`config.mk`:
```
export PLATFORM = ihp-sg13g2
export DESIGN_NAME = trap_ctrl
export DESIGN_NICKNAME = d
export VERILOG_FILES = /design/src/rtl/trap_ctrl_pkg.sv /design/src/rtl/trap_ctrl_pc_gen.sv /design/src/rtl/trap_ctrl.sv
export SDC_FILE = /design/constraint.sdc
export NUM_CORES = 1
export LEC_CHECK = 0
export BUFFER_PORTS_ARGS = -buffer_cell sg13g2_buf_2
export CAP_MARGIN = 15
export CORE_ASPECT_RATIO = 1.25
export CORE_MARGIN = 22
export CORE_UTILIZATION = 49
export CTS_BUF_LIST = sg13g2_buf_8 sg13g2_buf_16
export DETAILED_ROUTE_END_ITERATION = 16
export GPL_ROUTABILITY_DRIVEN = 0
export PLACE_DENSITY = 0.95
export RECOVER_POWER = 50
export SLEW_MARGIN = 10
export SYNTH_ARGS = -nofsm -noshare
export SYNTH_HDL_FRONTEND = slang
export SYNTH_SLANG_ARGS = --single-unit
```
`constraint.sdc`:
```
create_clock -name clk_i -period 4.4 [get_ports clk_i]
set_clock_uncertainty 0.05 [all_clocks]
set_input_delay 0.88 -clock clk_i [delete_from_list [all_inputs] [get_ports clk_i]]
set_output_delay 0.88 -clock clk_i [all_outputs]
set_load 0.005 [all_outputs]
```
`src/rtl/trap_ctrl_pkg.sv`:
```
// trap_ctrl_pkg: shared types and constants for the machine-mode trap
// controller.
//   trap_state_t  - trap sequencer states
//   trap_kind_t   - kind of the accepted source (exception / interrupt / MRET)
//   exc_pc_mux_t  - fetch redirect source select
//   EXC_CAUSE_*   - synchronous exception cause codes
package trap_ctrl_pkg;

    typedef enum logic [1:0] {
        IDLE,
        DRAIN,
        WRITE,
        REDIRECT
    } trap_state_t;

    typedef enum logic [1:0] {
        TRAP_EXC,
        TRAP_IRQ,
        TRAP_MRET
    } trap_kind_t;

    typedef enum logic [1:0] {
        EXCPC_MTVEC = 2'd0,
        EXCPC_MEPC  = 2'd1
    } exc_pc_mux_t;

    localparam int unsigned MCAUSE_IRQ_BIT = 31;

    localparam logic [4:0] EXC_CAUSE_INSN_ADDR_MISALIGNED = 5'h00;
    localparam logic [4:0] EXC_CAUSE_INSN_ACCESS_FAULT    = 5'h01;
    localparam logic [4:0] EXC_CAUSE_ILLEGAL_INSN         = 5'h02;
    localparam logic [4:0] EXC_CAUSE_BREAKPOINT           = 5'h03;
    localparam logic [4:0] EXC_CAUSE_LOAD_ADDR_MISALIGNED = 5'h04;
    localparam logic [4:0] EXC_CAUSE_LOAD_ACCESS_FAULT    = 5'h05;
    localparam logic [4:0] EXC_CAUSE_STORE_ADDR_MISALIGNED= 5'h06;
    localparam logic [4:0] EXC_CAUSE_STORE_ACCESS_FAULT   = 5'h07;
    localparam logic [4:0] EXC_CAUSE_ECALL_MMODE          = 5'h0B;

endpackage

```
`src/rtl/trap_ctrl_pc_gen.sv`:
```
// trap_pc_gen: combinational trap target computation from mtvec.
//   i_mtvec    - current mtvec (base + mode bits)
//   i_kind     - latched trap kind
//   i_cause    - latched cause code
//   o_trap_pc  - fetch redirect target for trap entry
// Optional feature macro: TRAP_VECTORED_EN. When defined, vectored mode
// (mtvec[1:0] == 2'b01) offsets interrupt targets by cause*4; exceptions
// always use the base. When undefined, the mode bits are ignored.
module trap_pc_gen
    import trap_ctrl_pkg::*;
#(
    parameter int unsigned XLEN = 32
) (
    input  logic [XLEN-1:0] i_mtvec,
    input  trap_kind_t      i_kind,
    input  logic [4:0]      i_cause,
    output logic [XLEN-1:0] o_trap_pc
);

    logic [XLEN-1:0] w_base;

    assign w_base = {i_mtvec[XLEN-1:2], 2'b00};

`ifdef TRAP_VECTORED_EN
    logic [XLEN-1:0] w_vec_off;

    assign w_vec_off = {{(XLEN-7){1'b0}}, i_cause, 2'b00};

    always_comb begin
        o_trap_pc = w_base;
        if (i_mtvec[1:0] == 2'b01 && i_kind == TRAP_IRQ) begin
            o_trap_pc = w_base + w_vec_off;
        end
    end
`else
    logic w_unused_vec;

    assign w_unused_vec = ^{i_mtvec[1:0], i_kind, i_cause};
    assign o_trap_pc    = w_base;
`endif

endmodule

```
`src/rtl/trap_ctrl.sv`:
```
// trap_ctrl: machine-mode trap entry / MRET sequencer for the 5-stage core.
// Accepts one source in IDLE (exception > enabled interrupt > MRET), flushes
// the pipeline, waits for drain (watchdog DRAIN_MAX), issues one cycle of CSR
// write strobes, then one cycle of fetch redirect.
// Inputs : clk_i, rst_i (async, active-high), exc_req_i/exc_cause_i/exc_tval_i,
//          epc_i, irq_i/irq_id_i, mret_i, mstatus_mie_i, mstatus_mpie_i,
//          mtvec_i, pipe_idle_i
// Outputs: flush_o, stall_o, busy_o, csr_we_o, csr_mstatus_we_o, mepc_o,
//          mcause_o, mtval_o, mstatus_mie_o, mstatus_mpie_o, pc_set_o,
//          pc_mux_o, trap_pc_o
// Optional feature macro: TRAP_VECTORED_EN (vectored interrupt targets,
// implemented in trap_pc_gen).
module trap_ctrl
    import trap_ctrl_pkg::*;
#(
    parameter int unsigned XLEN      = 32,
    parameter int unsigned DRAIN_MAX = 15
) (
    input  logic            clk_i,
    input  logic            rst_i,
    input  logic            exc_req_i,
    input  logic [4:0]      exc_cause_i,
    input  logic [XLEN-1:0] exc_tval_i,
    input  logic [XLEN-1:0] epc_i,
    input  logic            irq_i,
    input  logic [4:0]      irq_id_i,
    input  logic            mret_i,
    input  logic            mstatus_mie_i,
    input  logic            mstatus_mpie_i,
    input  logic [XLEN-1:0] mtvec_i,
    input  logic            pipe_idle_i,
    output logic            flush_o,
    output logic            stall_o,
    output logic            busy_o,
    output logic            csr_we_o,
    output logic            csr_mstatus_we_o,
    output logic [XLEN-1:0] mepc_o,
    output logic [XLEN-1:0] mcause_o,
    output logic [XLEN-1:0] mtval_o,
    output logic            mstatus_mie_o,
    output logic            mstatus_mpie_o,
    output logic            pc_set_o,
    output exc_pc_mux_t     pc_mux_o,
    output logic [XLEN-1:0] trap_pc_o
);

    // The counter is cleared on DRAIN entry and reaches DRAIN_MAX on the edge
    // that ends the DRAIN_MAX-th DRAIN cycle, so that edge is the exit point.
    localparam logic [3:0] DRAIN_LAST = 4'(DRAIN_MAX - 1);

    trap_state_t      r_state;
    trap_state_t      w_state_nxt;
    trap_kind_t       r_kind;
    logic [4:0]       r_cause;
    logic [XLEN-1:0]  r_epc;
    logic [XLEN-1:0]  r_tval;
    logic [3:0]       r_drain_cnt;

    logic             w_accept;
    trap_kind_t       w_kind_sel;
    logic [4:0]       w_cause_sel;
    logic             w_drain_done;

    // Source arbitration in IDLE: exception, then enabled interrupt (not
    // coincident with MRET), then MRET.
    always_comb begin
        w_accept    = 1'b1;
        w_kind_sel  = TRAP_EXC;
        w_cause_sel = exc_cause_i;
        if (exc_req_i) begin
            w_kind_sel  = TRAP_EXC;
            w_cause_sel = exc_cause_i;
        end else if (irq_i && mstatus_mie_i && !mret_i) begin
            w_kind_sel  = TRAP_IRQ;
            w_cause_sel = irq_id_i;
        end else if (mret_i) begin
            w_kind_sel  = TRAP_MRET;
            w_cause_sel = '0;
        end else begin
            w_accept    = 1'b0;
        end
    end

    assign w_drain_done = pipe_idle_i || (r_drain_cnt >= DRAIN_LAST);

    always_ff @(posedge clk_i or posedge rst_i) begin
        if (rst_i) begin
            r_state     <= IDLE;
            r_kind      <= TRAP_EXC;
            r_cause     <= '0;
            r_epc       <= '0;
            r_tval      <= '0;
            r_drain_cnt <= '0;
        end else begin
            r_state <= w_state_nxt;
            if (r_state == IDLE && w_accept) begin
                r_kind      <= w_kind_sel;
                r_cause     <= w_cause_sel;
                r_epc       <= epc_i;
                r_tval      <= exc_tval_i;
                r_drain_cnt <= '0;
            end else if (r_state == DRAIN && r_drain_cnt != 4'hF) begin
                r_drain_cnt <= r_drain_cnt + 4'd1;
            end
        end
    end

    always_comb begin
        w_state_nxt      = r_state;
        busy_o           = (r_state != IDLE);
        stall_o          = (r_state != IDLE);
        flush_o          = 1'b0;
        csr_we_o         = 1'b0;
        csr_mstatus_we_o = 1'b0;
        mepc_o           = '0;
        mcause_o         = '0;
        mtval_o          = '0;
        mstatus_mie_o    = 1'b0;
        mstatus_mpie_o   = 1'b0;
        pc_set_o         = 1'b0;
        pc_mux_o         = EXCPC_MTVEC;

        case (r_state)
            IDLE: begin
                if (w_accept) begin
                    flush_o     = 1'b1;
                    w_state_nxt = DRAIN;
                end
            end
            DRAIN: begin
                if (w_drain_done) begin
                    w_state_nxt = WRITE;
                end
            end
            WRITE: begin
                csr_mstatus_we_o = 1'b1;
                if (r_kind == TRAP_MRET) begin
                    mstatus_mie_o  = mstatus_mpie_i;
                    mstatus_mpie_o = 1'b1;
                end else begin
                    csr_we_o                 = 1'b1;
                    mepc_o                   = r_epc;
                    mepc_o[0]                = 1'b0;
                    mcause_o[MCAUSE_IRQ_BIT] = (r_kind == TRAP_IRQ);
                    mcause_o[4:0]            = r_cause;
                    mtval_o                  = (r_kind == TRAP_EXC) ? r_tval : '0;
                    mstatus_mie_o            = 1'b0;
                    mstatus_mpie_o           = mstatus_mie_i;
                end
                w_state_nxt = REDIRECT;
            end
            REDIRECT: begin
                pc_set_o    = 1'b1;
                pc_mux_o    = (r_kind == TRAP_MRET) ? EXCPC_MEPC : EXCPC_MTVEC;
                w_state_nxt = IDLE;
            end
            default: begin
                w_state_nxt = IDLE;
            end
        endcase
    end

    trap_pc_gen #(
        .XLEN (XLEN)
    ) u_trap_pc_gen (
        .i_mtvec   (mtvec_i),
        .i_kind    (r_kind),
        .i_cause   (r_cause),
        .o_trap_pc (trap_pc_o)
    );

endmodule

```
==> flow_summary.toml, run 1 <==
[run_status]
status = "finished with violations"
violations = "fanout limit"

[layout]
postLayoutCellArea_mm2 = 0.008671
fin_util = 0.6477
nNetsFinal = 620
diodes = 0
syn_to_final_growth_pct = 29.62
layout-drive-gt1-share = 0.3425

[floorplanning]
start_util = 0.4997
coreArea_mm2 = 0.01339
die_w_um = 148.5
ios = 252
num_tap_cells = 0
die_area_mm2 = 0.02594
die_y_um = 174.6
rows = 34

[yosys]
netlist_instances = 344
synthTopCellsByArea = "dfrbpq_1 (56%), mux2_1 (17%), and2_1 (9.0%)"
synth_top_cell_area_share = 0.5566
ys_types = 24
synth_area_leader_cell = "dfrbpq_1"
ys_seq_area_frac = 0.5566
yosys_warnings = 1
synth-seq-cells = 76
syn_area_mm2 = 0.006690
syn_area_per_cell_um2 = 19.45

[timing]
finalSetupTns_ps = 0
setup_slack_ps = 1671
slew_violations = 0
drv_fanout = 1
period_needed_ps = 2729
setup_viol = 0
relSlewSlack = 0.8476
finalHoldViolCount = 0
min_period_over_period = 0.6202
rsz0062_at_grt = "no"
fmax_mhz = 366.5
worstMarginPinSlew_ps = 382.2

[routing]
wl_mm = 15.51
dr.first_iter.drc_count = 88
first_pass_iters = 4
wl_per_cell_um = 30.54
vias = 2757
ant_nets = 0
vias_per_cell = 5.427
drc = 0

[setup_path]
cp_max_fo = 8
path_class = "flop to primary output"
cp-endpoint = "mepc_o[27]"
worstPathRequired_ps = 3470
cp-start-kind = "flop"
critPathLaunch = "r_state[1]$_DFFE_PP0P_"
worstPathArrival_ps = 1800
rr_worst_depth = 7
r2r_setup_slack_ps = 2450
r2r-end = "r_epc[15]$_DFFE_PP0P_"
endpoint_kind = "primary output"
crit-reg2reg-launch = "r_state[1]$_DFFE_PP0P_"

[grt]
globalRouteOverflowTotal = 0
antenna_found_initial = 0
grt_max_degree = 17
track_usage = 0.08175
grt_pass1_vias = 2985
grt_pass1_wl_mm = 22.82

[clocking]
h-tree-depth = 4
cts_tree = "done"
clk_pin_slew_ps = 30
cts.repair.resized = 0
cts_setup_buffers = 0
postCtsHoldBufs = 0
cts_buffer_depth = 2
cts_root_buf = "buf_8"
insertion_delay_ps = 290
cts_sinks = 76
cts_buffers = 17

[placement]
port_buffers = 158
hpwl_mm = 13.12
place_ws_ps = 1966
placed_cell_area_mm2 = 0.007922

[power_and_ir_drop]
power.density_mw_per_mm2 = 344.3
vdd.ir_drop.worst_mv = 3.002
p_leak_nw = 366.1
total_power_w = 0.002985

[hold_path]
hold_depth = 2
min_path_type = "flop to flop"

[flow_run]
cap_violations = 0
registers in the layout, summed over array words and instances (netlist names):
register and count:
r_tval 32, r_state 2, r_drain_cnt 4, r_epc 31, r_cause 5, r_kind 2
power breakdown:
group	switching, W	internal (W)	total [W]
Sequential	0.000113	0.00140	0.00152
Clock	0.000222	0.000545	0.000768
Combinational	0.000289	0.000412	0.000701
Total	0.000625	0.00236	0.00299
critical path: stages, from the launching register on:
cell,delay [ps]
dfrbpq_1,220
nand2b_1,160
nor2_2,180
buf_1,170
buf_1,140
buf_1,150
buf_1,130
buf_1,160
and2_1,120
buf_2,80
placed cells by master, fill, tap and decap left out, drive strengths merged:
cell type  synthesis  routed
a21oi              3       3
nand2b             2       2
or3                1       1
and2              66      66
nor3               8       8
nor2b              4       4
or2                1       1
inv               11      15
nand2              3       3
nand3b             2       2
o21ai              9       9
and3               3       3
tielo              1      30
buf               76     207
mux2              64      64
dfrbpq            76      76
a22oi              6       6
nor2               8       8
final cells by class:
type | instances | area (µm²)
Inverter | 11 | 59.88
Sequential cell | 76 | 3723
Fill cell | 642 | 4716
Multi-Input combinational cell | 180 | 2241
Timing Repair Buffer | 190 | 1658
Clock inverter | 4 | 21.77
Clock buffer | 17 | 749.3
Tie cell | 30 | 217.7
metrics by stage:
stage / hold WS, ps / cells
global placement: 243.6 / 487
CTS: 259.1 / 508
floorplan: 228.5 / 373
global route: 274.5 / 508
detailed placement: 249.5 / 487
finish: 258.0 / 508
synth_stat cells:
cell and n:
or3_1 1, a21oi_1 3, dfrbpq_1 76, inv_1 10, mux2_1 64, nand2_1 3
buf_8 5, nand2b_1 2, nand3b_1 2, nor2b_2 1, a22oi_1 6, buf_2 7
tielo 1, and2_1 66, nor3_2 1, nor3_1 7, o21ai_1 9, nor2b_1 3
inv_2 1, nor2_2 4, or2_1 1, nor2_1 4, and3_1 3, buf_1 64
layer usage:
metal,vias to the layer above,global-route usage,wire length (µm)
Metal4,0,0.0003524,177
Metal1,1430,-,-
Metal3,39,0.1216,6458
Metal5,-,0,0
Metal2,1288,0.2155,8876
cells by family after synthesis:
family | Yosys count | synth area share
DFF | 76 | 0.5566
muxes | 64 | 0.1736
other | 1 | 0.001085
buffers and inverters | 87 | 0.1058
and+or+nand+nor | 98 | 0.1370
AOI/OAI and AO/OA | 18 | 0.02600
worst min path at each step:
stage / start / endpoint / slack, ps
finish: r_cause[1]$_DFFE_PP0P_ / r_cause[1]$_DFFE_PP0P_ / 260
floorplan: r_drain_cnt[3]$_DFFE_PP0P_ / r_drain_cnt[3]$_DFFE_PP0P_ / 230
CTS: r_cause[3]$_DFFE_PP0P_ / r_cause[3]$_DFFE_PP0P_ / 260
detailed placement: r_cause[3]$_DFFE_PP0P_ / r_cause[3]$_DFFE_PP0P_ / 250
global route: r_tval[3]$_DFFE_PP0P_ / r_tval[3]$_DFFE_PP0P_ / 270
global placement: r_cause[2]$_DFFE_PP0P_ / r_cause[2]$_DFFE_PP0P_ / 240
(Power assumes the default switching activity.)
==> inputs of run 2 (changes only) <==
Settings changed: CORE_UTILIZATION 49 to 45, PLACE_DENSITY 0.95 to 0.91.
Clock period 4.4 ns to 2.84 ns, I/O delays scaled along.
==> run 2 against run 1 <==
Against the previous run:
- non-clock buffer count rose by 2
- highest routed layer unchanged
- cell area rose by 0.29%
- critical path depth fell by 2
- utilization fell by 4.4 points
- die area rose by 6.4%
- the flow still finishes with violations (fanout limit)
- sequential power rose by 55%
- sequential share of layout area fell by 0.13 points
- total power rose by 55%
==> flow_summary.toml, run 2 (same netlist as run 1, synthesis figures left out) <==
[hold_path]
min-delay-start = "r_drain_cnt[3]$_DFFE_PP0P_"
min_path_type = "flop to flop"
hold_depth = 2
holdPathEnd = "r_drain_cnt[3]$_DFFE_PP0P_"

[clocking]
cts_buffers = 17
cts.repair.resized = 0
cts_root_buf = "buf_8"
cts_sinks = 76
h-tree-depth = 4
cts_setup_buffers = 0
clk_pin_slew_ps = 30
postCtsHoldBufs = 0
cts_tree = "done"
cts_buffer_depth = 2
insertion_delay_ps = 290

[timing]
worstMarginPinSlew_ps = 338.7
min_period_over_period = 0.7892
rsz0062_at_grt = "no"
setup_viol = 0
period_needed_ps = 2241
finalSetupTns_ps = 0
slew_violations = 0
drv_fanout = 1
fmax_mhz = 446.2
finalHoldViolCount = 0
relSlewSlack = 0.8649

[layout]
regMostFlops = "r_tval"
biggestRegsByFlops = "r_tval x32, r_epc x31, r_cause x5"
nNetsFinal = 622
layout_common_cells = "buf_2 (157), dfrbpq_1 (76), and2_1 (66)"
diodes = 0
syn_to_final_growth_pct = 30.00
layout-drive-gt1-share = 0.3510
fill_cells = 738
largest_register_ffs = 32
layout.cells.most_common = "buf_2"

[setup_path]
crit-reg2reg-launch = "r_state[1]$_DFFE_PP0P_"
cp_max_fo = 8
endpoint_kind = "primary output"
path_class = "flop to primary output"
worstPathArrival_ps = 1620
worstPathRequired_ps = 2220
r2r-end = "r_epc[29]$_DFFE_PP0P_"
cp-start-kind = "flop"
rr_worst_depth = 6
r2r_setup_slack_ps = 1320

[power_and_ir_drop]
power_frac_seq = 0.508
swShare = 0.2073
power.density_mw_per_mm2 = 530.8
p_int_w = 0.003659
total_power_w = 0.004616
p_leak_nw = 427.2
pwr-share-clk = 0.257
switchingPower_w = 0.0009570
vdd.ir_drop.worst_mv = 4.983
p_comb_frac = 0.235

[grt]
antenna_found_initial = 0
grt.metal3_usage = 0.1231
grt_pass1_wl_mm = 23.36
busiest_layer = "Metal2"
grt_max_degree = 17
grtUsagemetal4 = 0.0004916
metal2_usage = 0.1934
grt_pass1_vias = 3032
globalRouteOverflowTotal = 0
track_usage = 0.07727

[run_status]
violations = "fanout limit"
status = "finished with violations"

[routing]
wl_per_cell_um = 30.56
drc = 0
first_pass_iters = 4
dr.first_iter.drc_count = 99
vias_per_cell = 5.349
vias = 2728
ant_nets = 0
wl_mm = 15.59

[floorplanning]
ios = 252
die_area_mm2 = 0.02760
die_y_um = 180.3
num_tap_cells = 0
coreArea_mm2 = 0.01442
rows = 35
start_util = 0.4641
die_w_um = 153.1

[placement]
port_buffers = 158
hpwl_mm = 13.17

[flow_run]
cap_violations = 0
[run 2: cell count changes in the layout (fill, tap and decap cells not counted)]
cell	delta
nor2_2	+1
inv_1	-1
buf_1	-1
nor2_1	-1
inv_2	+1
buf_2	+3
[run 2: power groups by stage]
stage               Combinational, W  Clock (W)  Sequential (W)
floorplan                   0.000821          0         0.00230
global placement             0.00105          0         0.00234
detailed placement           0.00109          0         0.00236
CTS                          0.00110    0.00120         0.00235
global route                 0.00120    0.00124         0.00239
finish                       0.00109    0.00118         0.00235
[run 2: final cells by class]
class                      count  area, µm²  share of cell area
clock inverter                 4      21.77            0.002504
clock buffer                  17      749.3             0.08617
inverter                      11      61.69            0.007094
tie                           30      217.7             0.02504
multi-input combinational    180       2244              0.2581
sequential                    76       3723              0.4281
timing repair buffer         192       1678              0.1930
[run 2: worst max-delay path, cell delays in order (launching register included)]
cell and delay, ps:
dfrbpq_1 210, nand2b_1 170, buf_1 190, nor3_2 190, buf_1 190, buf_1 180, and2_1 130, buf_2 80
[run 2: how the worst max path moves through the flow]
| stage | cells past startpoint | slack, ps | startpoint | end |
|---|---|---|---|---|
| after global routing | 7 | 410 | r_state[0]$_DFFE_PP0P_ | mtval_o[4] |
| after CTS | 7 | 550 | r_state[0]$_DFFE_PP0P_ | mtval_o[4] |
| after detailed placement | 7 | 880 | r_state[0]$_DFFE_PP0P_ | mtval_o[4] |
| after floorplan | 1 | 690 | rst_i | r_cause[0]$_DFFE_PP0P_ |
| final | 7 | 600 | r_state[0]$_DFFE_PP0P_ | mtval_o[4] |
| after global placement | 7 | 930 | r_state[0]$_DFFE_PP0P_ | mtval_o[9] |
[run 2: through the flow]
step	area (µm²)	worst slack, ps	instances	hold slack [ps]	utilization
global placement	7934	926.2	489	240.1	0.5504
CTS	8705	551.7	510	258.4	0.6039
global route	8696	406.0	510	271.3	0.6033
floorplan	6900	693.0	373	228.5	-
finish	8696	598.8	510	262.1	0.6033
detailed placement	7934	876.3	489	249.6	0.5504
[run 2: routing by layer]
| metal | up-vias | wire length [µm] |
|---|---|---|
| Metal1 | 1438 | - |
| Metal2 | 1264 | 8482 |
| Metal3 | 26 | 7009 |
| Metal4 | 0 | 96 |
| Metal5 | - | 0 |
==> inputs of run 3 (changes only) <==
Settings changed: CORE_UTILIZATION 45 to 41, PLACE_DENSITY 0.91 to 0.88.
Clock period 2.84 ns to 2 ns, I/O delays scaled along.
==> run 3 against run 2 <==
Against the previous run:
- via count rose by 1.4%
- die area increased by 7.1%
- sequential cell count stayed put
- register-to-register slack got worse by 1100 ps
- wire length increased by 3.7%
- highest routed layer unchanged
- the run still ends with fanout limit unresolved
- total power rose by 44%
- clock power grew 43%
- worst setup slack got worse by 410 ps
==> flow_summary.toml, run 3 (same netlist as run 1, synthesis figures left out) <==
[routing]
wl_per_cell_um = 31.15
vias_per_cell = 5.329
vias = 2766
ant_nets = 0
wl_mm = 16.17
first_pass_iters = 4
drc = 0
dr.first_iter.drc_count = 87

[setup_path]
path_delay_family = "simple AND/OR/NAND/NOR gates"
path_cells = "nand2b_2, nor3_2, buf_8, buf_1, and2_1, buf_2"
slowest_stage = "nor3_2"
endpoint_kind = "primary output"
worstPathArrival_ps = 1360
worstPathRequired_ps = 1550
worst-path-buf-inv = 3
cp_max_fo = 7
max_stage_delay_ps = 230
path_class = "flop to primary output"
cp-start-kind = "flop"

[grt]
metal2_usage = 0.1866
busiest_layer = "Metal2"
grt_pass1_wl_mm = 23.02
grtUsagemetal4 = 0.002516
track_usage = 0.07377
globalRouteOverflowTotal = 0
antenna_found_initial = 0
grt_pass1_vias = 3042
grt.metal3_usage = 0.1144
grt_max_degree = 17

[layout]
syn_to_final_growth_pct = 32.11
fill_cells = 839
biggestRegsByFlops = "r_tval x32, r_epc x31, r_cause x5"
regMostFlops = "r_tval"
nNetsFinal = 631
diodes = 0
layout.cells.most_common = "buf_2"
layout_common_cells = "buf_2 (161), dfrbpq_1 (76), and2_1 (66)"
largest_register_ffs = 32
fin_util = 0.5555
layout-drive-gt1-share = 0.3603

[floorplanning]
die_w_um = 158.3
num_tap_cells = 0
die_y_um = 186.8
ios = 252
start_util = 0.4205
die_area_mm2 = 0.02956
coreArea_mm2 = 0.01591
rows = 37

[placement]
port_buffers = 158
hpwl_mm = 13.71
place_ws_ps = 347.3

[clocking]
cts_buffer_depth = 2
cts_buffers = 17
cts_tree = "done"
clk_pin_slew_ps = 30
insertion_delay_ps = 290
h-tree-depth = 4
cts_sinks = 76
cts_root_buf = "buf_8"
postCtsHoldBufs = 0

[power_and_ir_drop]
vdd.ir_drop.worst_mv = 9.566
p_leak_nw = 515.0
power.density_mw_per_mm2 = 751.8

[timing]
fmax_mhz = 551.6
relSlewSlack = 0.8360
slew_violations = 0
setup_slack_ps = 187.2
finalHoldViolCount = 0
finalSetupTns_ps = 0
worstMarginPinSlew_ps = 411.2
setup_viol = 0
rsz0062_at_grt = "no"
min_period_over_period = 0.9064
period_needed_ps = 1813
drv_fanout = 1

[flow_run]
cap_violations = 0

[run_status]
violations = "fanout limit"
status = "finished with violations"

[hold_path]
min_path_type = "input port to flop"
-- run 3: metal layers --
metal / wire length [µm] / part of all wire
Metal2: 8914 / 0.55
Metal5: 0 / 0
Metal4: 254 / 0.016
Metal3: 6996 / 0.43
-- run 3: worst register-to-register path, stage by stage, from the launching register on --
cell and delay, ps:
dfrbpq_1 220, nor2_1 160, inv_1 110, nor2_1 310
buf_8 180, buf_1 190, buf_2 200, mux2_1 190
-- run 3: path summary, 6_finish.rpt --
kind                                   startpoint                     end  slack (ps)  depth (start not counted)
min in group asynchronous                   rst_i    r_epc[1]$_DFFE_PP0P_         420                          2
setup / recovery           r_state[0]$_DFFE_PP0P_             mtval_o[21]         190                          6
max in group asynchronous                   rst_i  r_tval[31]$_DFFE_PP0P_         920                          4
hold reg to reg            r_cause[1]$_DFFE_PP0P_  r_cause[1]$_DFFE_PP0P_         250                          2
hold / removal                             mret_i   r_kind[1]$_DFFE_PP0P_         240                          3
setup reg to reg           r_state[1]$_DFFE_PP0P_    r_epc[1]$_DFFE_PP0P_         270                          7
-- run 3: through the flow --
| step | area (µm²) | std cells | hold slack [ps] | total power (W) |
|---|---|---|---|---|
| 2_1_floorplan | 6900 | 373 | 228.5 | 0.004430 |
| 3_3_place_gp | 8081 | 495 | 240.8 | 0.004912 |
| 3_5_place_dp | 8081 | 495 | 245.5 | 0.004999 |
| 4_1_cts | 8852 | 516 | 220.6 | 0.006713 |
| 5_1_grt | 8838 | 519 | 223.3 | 0.006944 |
| 6_report | 8838 | 519 | 243.7 | 0.006644 |
-- run 3: repair_timing --
| action | in CTS | in global routing |
|---|---|---|
| setup buffers | 0 | 3 |
| endpoints found under the setup margin | 0 | 22 |
| gates resized for setup | 0 | 1 |
-- run 3: area by class of cell --
class	count	area, µm²	share of cell area
flip-flops and latches	76	3723	0.4213
multi-input cells	180	2250	0.2546
repair buffers	201	1816	0.2055
clock buffers	17	749.3	0.08479
tie cells	30	217.7	0.02464
inverters	11	59.88	0.006775
clock inverters	4	21.77	0.002464
-- run 3: power breakdown --
part	total [W]	internal, W	switching [W]
sequential	0.00333	0.00309	0.000244
clock	0.00169	0.00120	0.000488
combinational	0.00163	0.000975	0.000650
total	0.00664	0.00526	0.00138
